$ cat config.mk
export PLATFORM = ihp-sg13g2
export DESIGN_NAME = mux4_rr_arbiter
export DESIGN_NICKNAME = d
export VERILOG_FILES = /design/src/rtl/mux4_rr_arbiter.sv
export SDC_FILE = /design/constraint.sdc
export NUM_CORES = 1
export LEC_CHECK = 0
export BUFFER_PORTS_ARGS = -buffer_cell sg13g2_buf_2
export CAP_MARGIN = 10
export CORE_MARGIN = 25
export CORE_UTILIZATION = 46
export CTS_CLUSTER_DIAMETER = 120
export DETAILED_ROUTE_END_ITERATION = 10
export PLACE_DENSITY = 0.81
export REMOVE_ABC_BUFFERS = 1
export SLEW_MARGIN = 30
export SYNTH_ARGS = -nofsm -noshare
export SYNTH_HDL_FRONTEND = slang
export SYNTH_SLANG_ARGS = --single-unit
$ cat constraint.sdc
create_clock -name clk -period 1.6 [get_ports clk]
set_clock_uncertainty 0.2 [all_clocks]
set_input_delay 0.24 -clock clk [delete_from_list [all_inputs] [get_ports clk]]
set_output_delay 0.24 -clock clk [all_outputs]
set_load 0.005 [all_outputs]
$ cat src/rtl/mux4_rr_arbiter.sv
// Four-requester round-robin arbiter feeding a registered 4:1 data mux.
// A grant is held, with f, gnt and the mux selects frozen, until the consumer
// accepts f (f_valid && out_ready). On that handshake the pointer moves past
// the served requester, and a new winner is loaded in the same cycle if any
// request is present, so back-to-back traffic runs at one transfer per cycle.
module mux4_rr_arbiter #(
    parameter int unsigned WIDTH = 8
) (
    input  logic             clk,
    input  logic             rst,
    input  logic [3:0]       req,
    input  logic [WIDTH-1:0] a,
    input  logic [WIDTH-1:0] b,
    input  logic [WIDTH-1:0] c,
    input  logic [WIDTH-1:0] d,
    input  logic             out_ready,
    output logic [WIDTH-1:0] f,
    output logic             f_valid,
    output logic [3:0]       gnt,
    output logic [3:0]       ack,
    output logic             sel1,
    output logic             sel2,
    output logic             sel3
);

    typedef enum logic [0:0] {
        StIdle,
        StHold
    } state_e;

    // Mux select code, packed as {sel3, sel1, sel2}.
    localparam logic [2:0] SelA = 3'b110;
    localparam logic [2:0] SelB = 3'b100;
    localparam logic [2:0] SelC = 3'b001;
    localparam logic [2:0] SelD = 3'b000;

    state_e           state_q, state_d;
    logic [1:0]       ptr_q, ptr_d;
    logic [WIDTH-1:0] f_q, f_d;
    logic [3:0]       gnt_q, gnt_d;
    logic [2:0]       sel_q, sel_d;

    logic             handshake;
    logic [1:0]       gnt_idx;
    logic [1:0]       base;
    logic [3:0]       req_rot;
    logic [1:0]       win_off;
    logic [1:0]       win_idx;
    logic             win_valid;
    logic [WIDTH-1:0] win_data;
    logic [3:0]       win_onehot;
    logic [2:0]       win_sel;

    // Encode the held one-hot grant and pick the search origin for arbitration.
    always_comb begin
        handshake = (state_q == StHold) && out_ready;
        gnt_idx   = 2'd0;
        unique case (gnt_q)
            4'b0001: gnt_idx = 2'd0;
            4'b0010: gnt_idx = 2'd1;
            4'b0100: gnt_idx = 2'd2;
            4'b1000: gnt_idx = 2'd3;
            default: gnt_idx = 2'd0;
        endcase
        // On a handshake the just-served requester drops to lowest priority.
        base = handshake ? (gnt_idx + 2'd1) : ptr_q;
    end

    // Rotate req so that the origin sits at bit 0, then take the first set bit.
    always_comb begin
        req_rot = req;
        case (base)
            2'd0:    req_rot = req;
            2'd1:    req_rot = {req[0], req[3:1]};
            2'd2:    req_rot = {req[1:0], req[3:2]};
            default: req_rot = {req[2:0], req[3]};
        endcase

        win_valid = |req_rot;
        win_off   = 2'd0;
        if (req_rot[0]) begin
            win_off = 2'd0;
        end else if (req_rot[1]) begin
            win_off = 2'd1;
        end else if (req_rot[2]) begin
            win_off = 2'd2;
        end else begin
            win_off = 2'd3;
        end
        win_idx = base + win_off;
    end

    // Decode the winning index into data, one-hot grant and mux select code.
    always_comb begin
        win_data   = a;
        win_onehot = 4'b0001;
        win_sel    = SelA;
        case (win_idx)
            2'd0: begin
                win_data   = a;
                win_onehot = 4'b0001;
                win_sel    = SelA;
            end
            2'd1: begin
                win_data   = b;
                win_onehot = 4'b0010;
                win_sel    = SelB;
            end
            2'd2: begin
                win_data   = c;
                win_onehot = 4'b0100;
                win_sel    = SelC;
            end
            default: begin
                win_data   = d;
                win_onehot = 4'b1000;
                win_sel    = SelD;
            end
        endcase
    end

    // Next-state logic: load a winner from IDLE, hold while stalled, re-arbitrate on handshake.
    always_comb begin
        state_d = state_q;
        ptr_d   = ptr_q;
        f_d     = f_q;
        gnt_d   = gnt_q;
        sel_d   = sel_q;

        unique case (state_q)
            StIdle: begin
                if (win_valid) begin
                    state_d = StHold;
                    f_d     = win_data;
                    gnt_d   = win_onehot;
                    sel_d   = win_sel;
                end
            end
            StHold: begin
                if (out_ready) begin
                    ptr_d = base;
                    if (win_valid) begin
                        state_d = StHold;
                        f_d     = win_data;
                        gnt_d   = win_onehot;
                        sel_d   = win_sel;
                    end else begin
                        // f keeps its last value; only the qualifiers clear.
                        state_d = StIdle;
                        gnt_d   = 4'b0000;
                        sel_d   = 3'b000;
                    end
                end
            end
            default: begin
                state_d = StIdle;
            end
        endcase
    end

    // State registers with synchronous reset; reset drops any pending transfer.
    always_ff @(posedge clk) begin
        if (rst) begin
            state_q <= StIdle;
            ptr_q   <= 2'd0;
            f_q     <= '0;
            gnt_q   <= 4'b0000;
            sel_q   <= 3'b000;
        end else begin
            state_q <= state_d;
            ptr_q   <= ptr_d;
            f_q     <= f_d;
            gnt_q   <= gnt_d;
            sel_q   <= sel_d;
        end
    end

    // Output drive; ack is the combinational handshake qualified grant.
    always_comb begin
        f       = f_q;
        f_valid = (state_q == StHold);
        gnt     = gnt_q;
        ack     = (f_valid && out_ready) ? gnt_q : 4'b0000;
        sel3    = sel_q[2];
        sel1    = sel_q[1];
        sel2    = sel_q[0];
    end

endmodule
==> results.cfg, run 1 <==
[power]
finalPower_mw = 1.13
power_leakage_nw = 105
vdd_ir_drop_max_mv = 5.58
power.density_nw_per_um2 = 334

[clocking]
insertion_delay_ns = 0.19
cts_sinks = 16
clockBufferDepth = 2
cts_buffers = 5
path_clk_slew_ns = 0.04
cts_tree = built
cts_root_buf = buf_4
htree_levels = 2

[timing]
fin_ws_ns = -0.0489
drv_fanout = 0
worstMarginPinSlew_ns = 0.209
setup_viol = 9
hold_violations = 0
relSlewSlack = 0.917
drv_slew = 0
period_needed_ns = 1.65
fin_crit_sh = 1.03
max_freq_mhz = 606
rsz0062_at_grt = yes

[layout]
fin_util = 0.703
fill_cells = 274
nets = 331
multi_input_area_um2 = 1340
layout.cells.non_filler = 290
stdcell_area_um2 = 3400
n_antenna_cell = 0
areaGrowthSynthToFinish_pct = 43.2
drive_gt1_frac = 0.331
seqCellArea_um2 = 789

[run_status]
violations = setup timing
status = complete, but fails checks

[global_route]
grt_pass1_vias = 1705
grt_max_degree = 9
grt_util_all_layers = 0.0680
grt_pass1_wl_um = 10900
antenna_found_initial = 0
grt_overflow = 0

[floorplan]
fp.coreArea_um2 = 4830
taps = 0
die_x_um = 122
num_rows = 18
initial_core_util = 0.491
die_area_um2 = 14800
pin_count = 59
die_y_um = 122

[setup_path]
endpoint_kind = flop
crit_arrival_ns = 1.52
reg2regPathDepth = 11
crit_start = gnt[1]
required_ns = 1.47
cp_max_fo = 6
reg2reg_from = gnt[1]
startpoint_type = flop
crit_end = f[0]
critPathKind = flop to flop
reg2reg_to = f[0]
r2r_slack_ns = -0.05

[route]
vias_per_cell = 5.66
wl_per_cell_um = 24.4
metal4WireLength_um = 333
vias = 1642
drc = 0
wl_um = 7080
wl_metal3_um = 3190
drt_first_iter_violations = 129
drtAntennaViolNets = 0
firstDrtPassIters = 4
wl_metal2_um = 3550

[synthesis]
synthFlopType = dfrbpq_1
ys_ff_latch = 16
syn_area_um2 = 2370
ys_seq_area_frac = 0.330
yosysWarnings = 1
synth_cell_types = 30
syn_area_per_cell_um2 = 13.3
synthCells = 179

[placement]
numPortBuffers = 58
dpl_cell_area_um2 = 3220
dp_hpwl_um = 5880
place.gp.congestion = 0.538
dp_cells = 277

[min_path]
hold_depth = 3
hp-class = input port to flop

[flow_run]
max-cap-violations = 0
## routing by layer
| metal | part of all wire | GRT usage | vias up |
|---|---|---|---|
| Metal5 | 0 | 0 | - |
| Metal4 | 0.047 | 0.00194 | 0 |
| Metal3 | 0.45 | 0.108 | 59 |
| Metal2 | 0.50 | 0.169 | 730 |
| Metal1 | - | - | 853 |
## layout make-up
type / instances / area share
Multi-Input combinational cell: 128 / 0.395
Sequential cell: 16 / 0.232
Clock buffer: 5 / 0.0214
Timing Repair Buffer: 105 / 0.285
Inverter: 20 / 0.0320
Tie cell: 16 / 0.0342
## stage by stage
stage / hold slack [ns] / setup slack [ns] / TNS, ns
6_report: 0.0839 / -0.0489 / -0.255
4_1_cts: 0.0819 / -0.0348 / -0.163
5_1_grt: 0.0862 / -0.137 / -1.28
3_3_place_gp: 0.0965 / -0.0859 / -0.643
3_5_place_dp: 0.104 / -0.137 / -1.00
2_1_floorplan: 0.0833 / -0.165 / -1.45
## flip-flops by register name, indices dropped and copies added, names as in the netlist
register	cells
gnt	4
f	8
ptr_q	2
sel_q	1
f_valid	1
## worst min-delay path by stage
stage / from / end / slack, ns
after floorplan: sel_q[2] / sel_q[2] / 0.08
after global placement: sel_q[2] / sel_q[2] / 0.1
after detailed placement: sel_q[2] / sel_q[2] / 0.10
after CTS: d[7] / f[7] / 0.08
after global routing: d[6] / f[6] / 0.09
final: d[6] / f[6] / 0.08
## worst max-delay path: stages (launching register included)
cell and delay [ns]:
dfrbpq_2 0.19, buf_1 0.07, xnor2_1 0.12, or4_1 0.20, buf_4 0.10, nand2_2 0.06
buf_1 0.08, and4_1 0.17, buf_8 0.10, nor3_1 0.04, o21ai_1 0.11, a21oi_1 0.09
## repair_timing
| action | in CTS | in global routing |
|---|---|---|
| pin swaps | 10 | 14 |
| setup buffers | 3 | 5 |
| hold buffers | 0 | 0 |
| setup endpoints to repair | 9 | 13 |
| resized for setup | 2 | 9 |
| gates cloned | 0 | 0 |
## layout by cell type (no fill, tap or decap), drive strengths merged
master  instances
nor4            2
nand2b          4
or2             1
a221oi          9
nand4           2
nor3           18
and2            6
tiehi          16
nand3b          1
mux2            1
nand3          14
xnor2           2
buf           110
nor2b           2
a22oi           3
o21ai          20
a21oi          21
nand2          10
a21o            2
and4            2
dfrbpq         16
nor2            6
or4             2
inv            20
## synth_stat cells, types with 3 or more instances
cell type  count  area, µm²
a21oi_1       20        181
inv_1         20        109
o21ai_1       20        181
dfrbpq_1      16        784
nand3_1       14        127
nor3_1        10       90.7
a221oi_1       9        131
nand2_1        8       58.1
nor3_2         8        131
and2_1         6       54.4
nor2_1         6       43.5
buf_2          5       45.4
buf_1          4       29.0
buf_4          4       58.1
nand2b_1       4       36.3
a22oi_1        3       32.5
## cell families (layout without fill, tap and decap cells)
group,after synthesis,in the layout,synth area share
other,1,16,0.00306
AND/OR/NAND/NOR,70,70,0.297
flip-flops,16,16,0.330
buffers and inverters,34,130,0.112
multiplexers,1,1,0.00765
AO/OA/AOI/OAI,55,55,0.238
XOR/XNOR,2,2,0.0122
## report_power, final
part           switching [mW]  internal (mW)
clock network          0.0996          0.114
logic                   0.163          0.152
registers              0.0166          0.589
total                   0.279          0.855
(Power assumes the default switching activity.)
==> run 2, diff against run 1 <==
--- a/config.mk
+++ b/config.mk
@@ -8,10 +8,10 @@
 export BUFFER_PORTS_ARGS = -buffer_cell sg13g2_buf_2
 export CAP_MARGIN = 10
 export CORE_MARGIN = 25
-export CORE_UTILIZATION = 46
+export CORE_UTILIZATION = 54
 export CTS_CLUSTER_DIAMETER = 120
 export DETAILED_ROUTE_END_ITERATION = 10
-export PLACE_DENSITY = 0.81
+export PLACE_DENSITY = 0.89
 export REMOVE_ABC_BUFFERS = 1
 export SLEW_MARGIN = 30
 export SYNTH_ARGS = -nofsm -noshare
==> constraint.sdc (replaced) <==
create_clock -name clk -period 2.1 [get_ports clk]
set_clock_uncertainty 0.2 [all_clocks]
set_input_delay 0.315 -clock clk [delete_from_list [all_inputs] [get_ports clk]]
set_output_delay 0.315 -clock clk [all_outputs]
set_load 0.005 [all_outputs]
==> results.cfg, run 2 (synthesis results as in run 1) <==
[setup_path]
crit_arrival_ns = 1.70
reg2reg_to = f[7]
required_ns = 1.97
reg2regPathDepth = 9
cp_max_fo = 7
reg2reg_from = gnt[2]
r2r_slack_ns = 0.27
startpoint_type = flop
endpoint_kind = flop
critPathKind = flop to flop

[power]
finalPower_uw = 769
pwr-share-clk = 0.153
seq_power_share = 0.598
sw_frac_of_total = 0.250
power.internal_uw = 576
switchingPower_uw = 192
power_leakage_nw = 90.7
vdd_ir_drop_max_mv = 4.08
power.density_nw_per_um2 = 256
pwr-share-comb = 0.249

[layout]
multi_input_area_um2 = 1320
drive_gt1_frac = 0.287
nets = 299
stdcell_area_um2 = 3010
n_antenna_cell = 0
largest_register_ffs = 8
final_common_cell = buf_2
mostFrequentLayoutCells = buf_2 (63), inv_1 (20), o21ai_1 (20), a21oi_1 (20)
fill_cells = 222
areaGrowthSynthToFinish_pct = 26.7
fin_util = 0.711
seqCellArea_um2 = 784

[floorplan]
die_y_um = 116
die_x_um = 116
fp.coreArea_um2 = 4230
num_rows = 17
taps = 0
pin_count = 59
die_area_um2 = 13500
initial_core_util = 0.562

[timing]
fin_ws_ns = 0.270
drv_slew = 0
worstMarginPinSlew_ns = 0.293
max_freq_mhz = 546
fin_crit_sh = 0.871
setup_viol = 0
rsz0062_at_grt = no
period_needed_ns = 1.83
relSlewSlack = 0.883
drv_fanout = 0
finalSetupTns_ns = 0
hold_violations = 0

[route]
drc = 0
firstDrtPassIters = 4
vias = 1529
drtAntennaViolNets = 0
wl_per_cell_um = 24.2
vias_per_cell = 5.93
drt_first_iter_violations = 195
wl_metal2_um = 2840
metal4WireLength_um = 425
wl_metal3_um = 2970
wl_um = 6240

[placement]
post-place-ws_ns = 0.186
numPortBuffers = 58
dp_hpwl_um = 5160
dpl_cell_area_um2 = 2960
place.gp.congestion = 0.550

[min_path]
hold_depth = 2
hp-start = sel_q[2]
hp-class = flop to flop
min_delay_worst_endpoint = sel_q[2]

[clocking]
htree_levels = 2
clockBufferDepth = 2
post_cts_resized = 0
cts_buffers = 5
cts_root_buf = buf_2
postCtsSetupRepairBufs = 0
ctsHoldBuffers = 0
insertion_delay_ns = 0.19
path_clk_slew_ns = 0.05
cts_tree = built
cts_sinks = 16

[global_route]
metal2_usage = 0.160
grt_pass1_vias = 1545
grt_overflow = 0
grt_util_all_layers = 0.0659
busiest_layer = Metal2
grt_max_degree = 9
grt.metal3_usage = 0.109
grt_pass1_wl_um = 9950
antenna_found_initial = 0
global_route.usage.metal4 = 0.00101

[flow_run]
max-cap-violations = 0

[run_status]
status = complete, no violations
## run 2: cell count changes in the layout (fill, tap and decap cells not counted), sizes merged
cell,change
buf,-32
## run 2: per-layer routing
metal | share of wire | up-vias
Metal1 | - | 787
Metal2 | 0.45 | 669
Metal3 | 0.48 | 71
Metal4 | 0.068 | 2
Metal5 | 0.0014 | -
## run 2: cell type report
| cell class | instances | area share |
|---|---|---|
| multi-input cells | 128 | 0.438 |
| tie cells | 16 | 0.0386 |
| clock buffers | 5 | 0.0151 |
| inverters | 20 | 0.0362 |
| flip-flops and latches | 16 | 0.261 |
| repair buffers | 73 | 0.211 |
## run 2: stage by stage
stage          hold slack, ns  instances
2_1_floorplan          0.0833        180
3_3_place_gp           0.0975        253
3_5_place_dp            0.122        253
4_1_cts                 0.134        258
5_1_grt                 0.147        258
6_report                0.124        258
## run 2: critical path: stages, from the launching register on
cell      delay (ns)
dfrbpq_1        0.26
xnor2_1         0.13
or4_1           0.19
buf_1           0.16
nand2_1         0.14
a21oi_2         0.19
buf_1           0.19
nor3_2          0.07
o21ai_1         0.11
a21oi_1         0.08
## run 2: power by group through the flow
stage	registers (mW)	clock network, mW	logic (mW)
floorplan	0.464	0	0.103
global placement	0.465	0	0.188
detailed placement	0.467	0	0.190
CTS	0.460	0.123	0.191
global route	0.462	0.136	0.216
finish	0.460	0.117	0.191
## run 2: worst max path at each step
stage | from | end | cells past startpoint
global placement | out_ready | f[0] | 10
floorplan | out_ready | f[0] | 7
CTS | gnt[2] | f[7] | 9
finish | gnt[2] | f[7] | 9
detailed placement | out_ready | f[7] | 10
global route | gnt[2] | f[6] | 9
==> run 3, diff against run 2 <==
--- a/config.mk
+++ b/config.mk
@@ -11,6 +11,7 @@
 export CORE_UTILIZATION = 54
 export CTS_CLUSTER_DIAMETER = 120
 export DETAILED_ROUTE_END_ITERATION = 10
+export MAX_ROUTING_LAYER = Metal4
 export PLACE_DENSITY = 0.89
 export REMOVE_ABC_BUFFERS = 1
 export SLEW_MARGIN = 30
==> results.cfg, run 3 (synthesis results as in run 1) <==
[floorplan]
num_rows = 17
die_y_um = 116
initial_core_util = 0.562
taps = 0
pin_count = 59
fp.coreArea_um2 = 4230
die_x_um = 116
die_area_um2 = 13500

[timing]
period_needed_ns = 1.84
max_freq_mhz = 545
worstMarginPinSlew_ns = 0.299
setup_viol = 0
rsz0062_at_grt = no
fin_crit_sh = 0.874
hold_slack_ns = 0.124
drv_fanout = 0
drv_slew = 0
hold_violations = 0
finalSetupTns_ns = 0
relSlewSlack = 0.881

[clocking]
clockBufferDepth = 2
path_clk_slew_ns = 0.06
cts_sinks = 16
ctsHoldBuffers = 0
postCtsSetupRepairBufs = 0
cts_buffers = 5
post_cts_resized = 0
cts_root_buf = buf_2
insertion_delay_ns = 0.20
htree_levels = 2
cts_tree = built

[global_route]
grt_util_all_layers = 0.0912
grt_pass1_vias = 1547
grt_overflow = 0
antenna_found_initial = 0
grt_max_degree = 9
grt_pass1_wl_um = 9970

[setup_path]
endpoint_kind = flop
reg2reg_from = gnt[2]
startpoint_type = flop
crit_chain = xnor2_1 -> or4_1 -> buf_1 -> nand2_1 -> a21oi_2 -> buf_1 -> nor3_2 -> o21ai_1 -> a21oi_1
required_ns = 1.98
cp_common_cell = buf_1
crit_arrival_ns = 1.71
crit_start = gnt[2]
slowest_stage = dfrbpq_1
max_stage_delay_ns = 0.26
cp_max_fo = 7
critPathKind = flop to flop

[route]
vias_per_cell = 5.93
wl_um = 6240
drc = 0
metal4WireLength_um = 331
firstDrtPassIters = 4
vias = 1529
wl_metal3_um = 2970
wl_per_cell_um = 24.2
drt_first_iter_violations = 138
drtAntennaViolNets = 0
wl_metal2_um = 2940

[layout]
multi_input_area_um2 = 1320
seqCellArea_um2 = 784
final_common_cell = buf_2
nets = 299
mostFrequentLayoutCells = buf_2 (63), inv_1 (20), o21ai_1 (20), a21oi_1 (20)
fill_cells = 222
n_antenna_cell = 0
areaGrowthSynthToFinish_pct = 26.7
largest_register_ffs = 8
drive_gt1_frac = 0.287

[power]
power_leakage_nw = 90.7
vdd_ir_drop_max_mv = 4.16
power.density_nw_per_um2 = 257

[min_path]
hp-class = flop to flop
hp-start = sel_q[2]

[placement]
numPortBuffers = 58
dp_hpwl_um = 5160
place.gp.congestion = 0.691

[flow_run]
max-cap-violations = 0

[run_status]
status = complete, no violations
[run 3: path summary, 6_finish.rpt]
path / end / slack [ns] / depth (start not counted)
setup / recovery: f[7] / 0.26 / 9
hold / removal: sel_q[2] / 0.12 / 2
setup reg to reg: f[7] / 0.26 / 9
hold reg to reg: sel_q[2] / 0.12 / 2
[run 3: power by group]
group / internal (mW) / switching (mW)
Sequential: 0.446 / 0.0144
Combinational: 0.0835 / 0.107
Clock: 0.0471 / 0.0731
Total: 0.576 / 0.195
[run 3: cell type report]
type / instances / share of cell area
inverters: 20 / 0.0362
flip-flops and latches: 16 / 0.261
multi-input cells: 128 / 0.438
clock buffers: 5 / 0.0151
repair buffers: 73 / 0.211
tie cells: 16 / 0.0386
[run 3: routing by layer]
layer / global-route usage / up-vias / part of all wire
Metal3: 0.110 / 58 / 0.48
Metal1: - / 788 / -
Metal2: 0.157 / 683 / 0.47
Metal4: 0.00101 / 0 / 0.053
Metal5: - / - / 0
[run 3: stage by stage]
step | area [µm²] | utilization | setup WS, ns | power, mW | cells
6_report | 3010 | 0.711 | 0.264 | 0.771 | 258
4_1_cts | 3010 | 0.711 | 0.277 | 0.775 | 258
5_1_grt | 3010 | 0.711 | 0.118 | 0.814 | 258
2_1_floorplan | 2330 | - | 0.270 | 0.567 | 180
3_5_place_dp | 2960 | 0.701 | 0.186 | 0.656 | 253
3_3_place_gp | 2960 | 0.701 | 0.248 | 0.653 | 253
[run 3: worst max-delay path, delay by kind of cell, from the launching register on]
family	cells	cell delay [ns]
xor gates and xnor gates	1	0.13
and+or+nand+nor	3	0.39
DFF	1	0.26
AOI/OAI and AO/OA	3	0.37
buffers and inverters	2	0.35
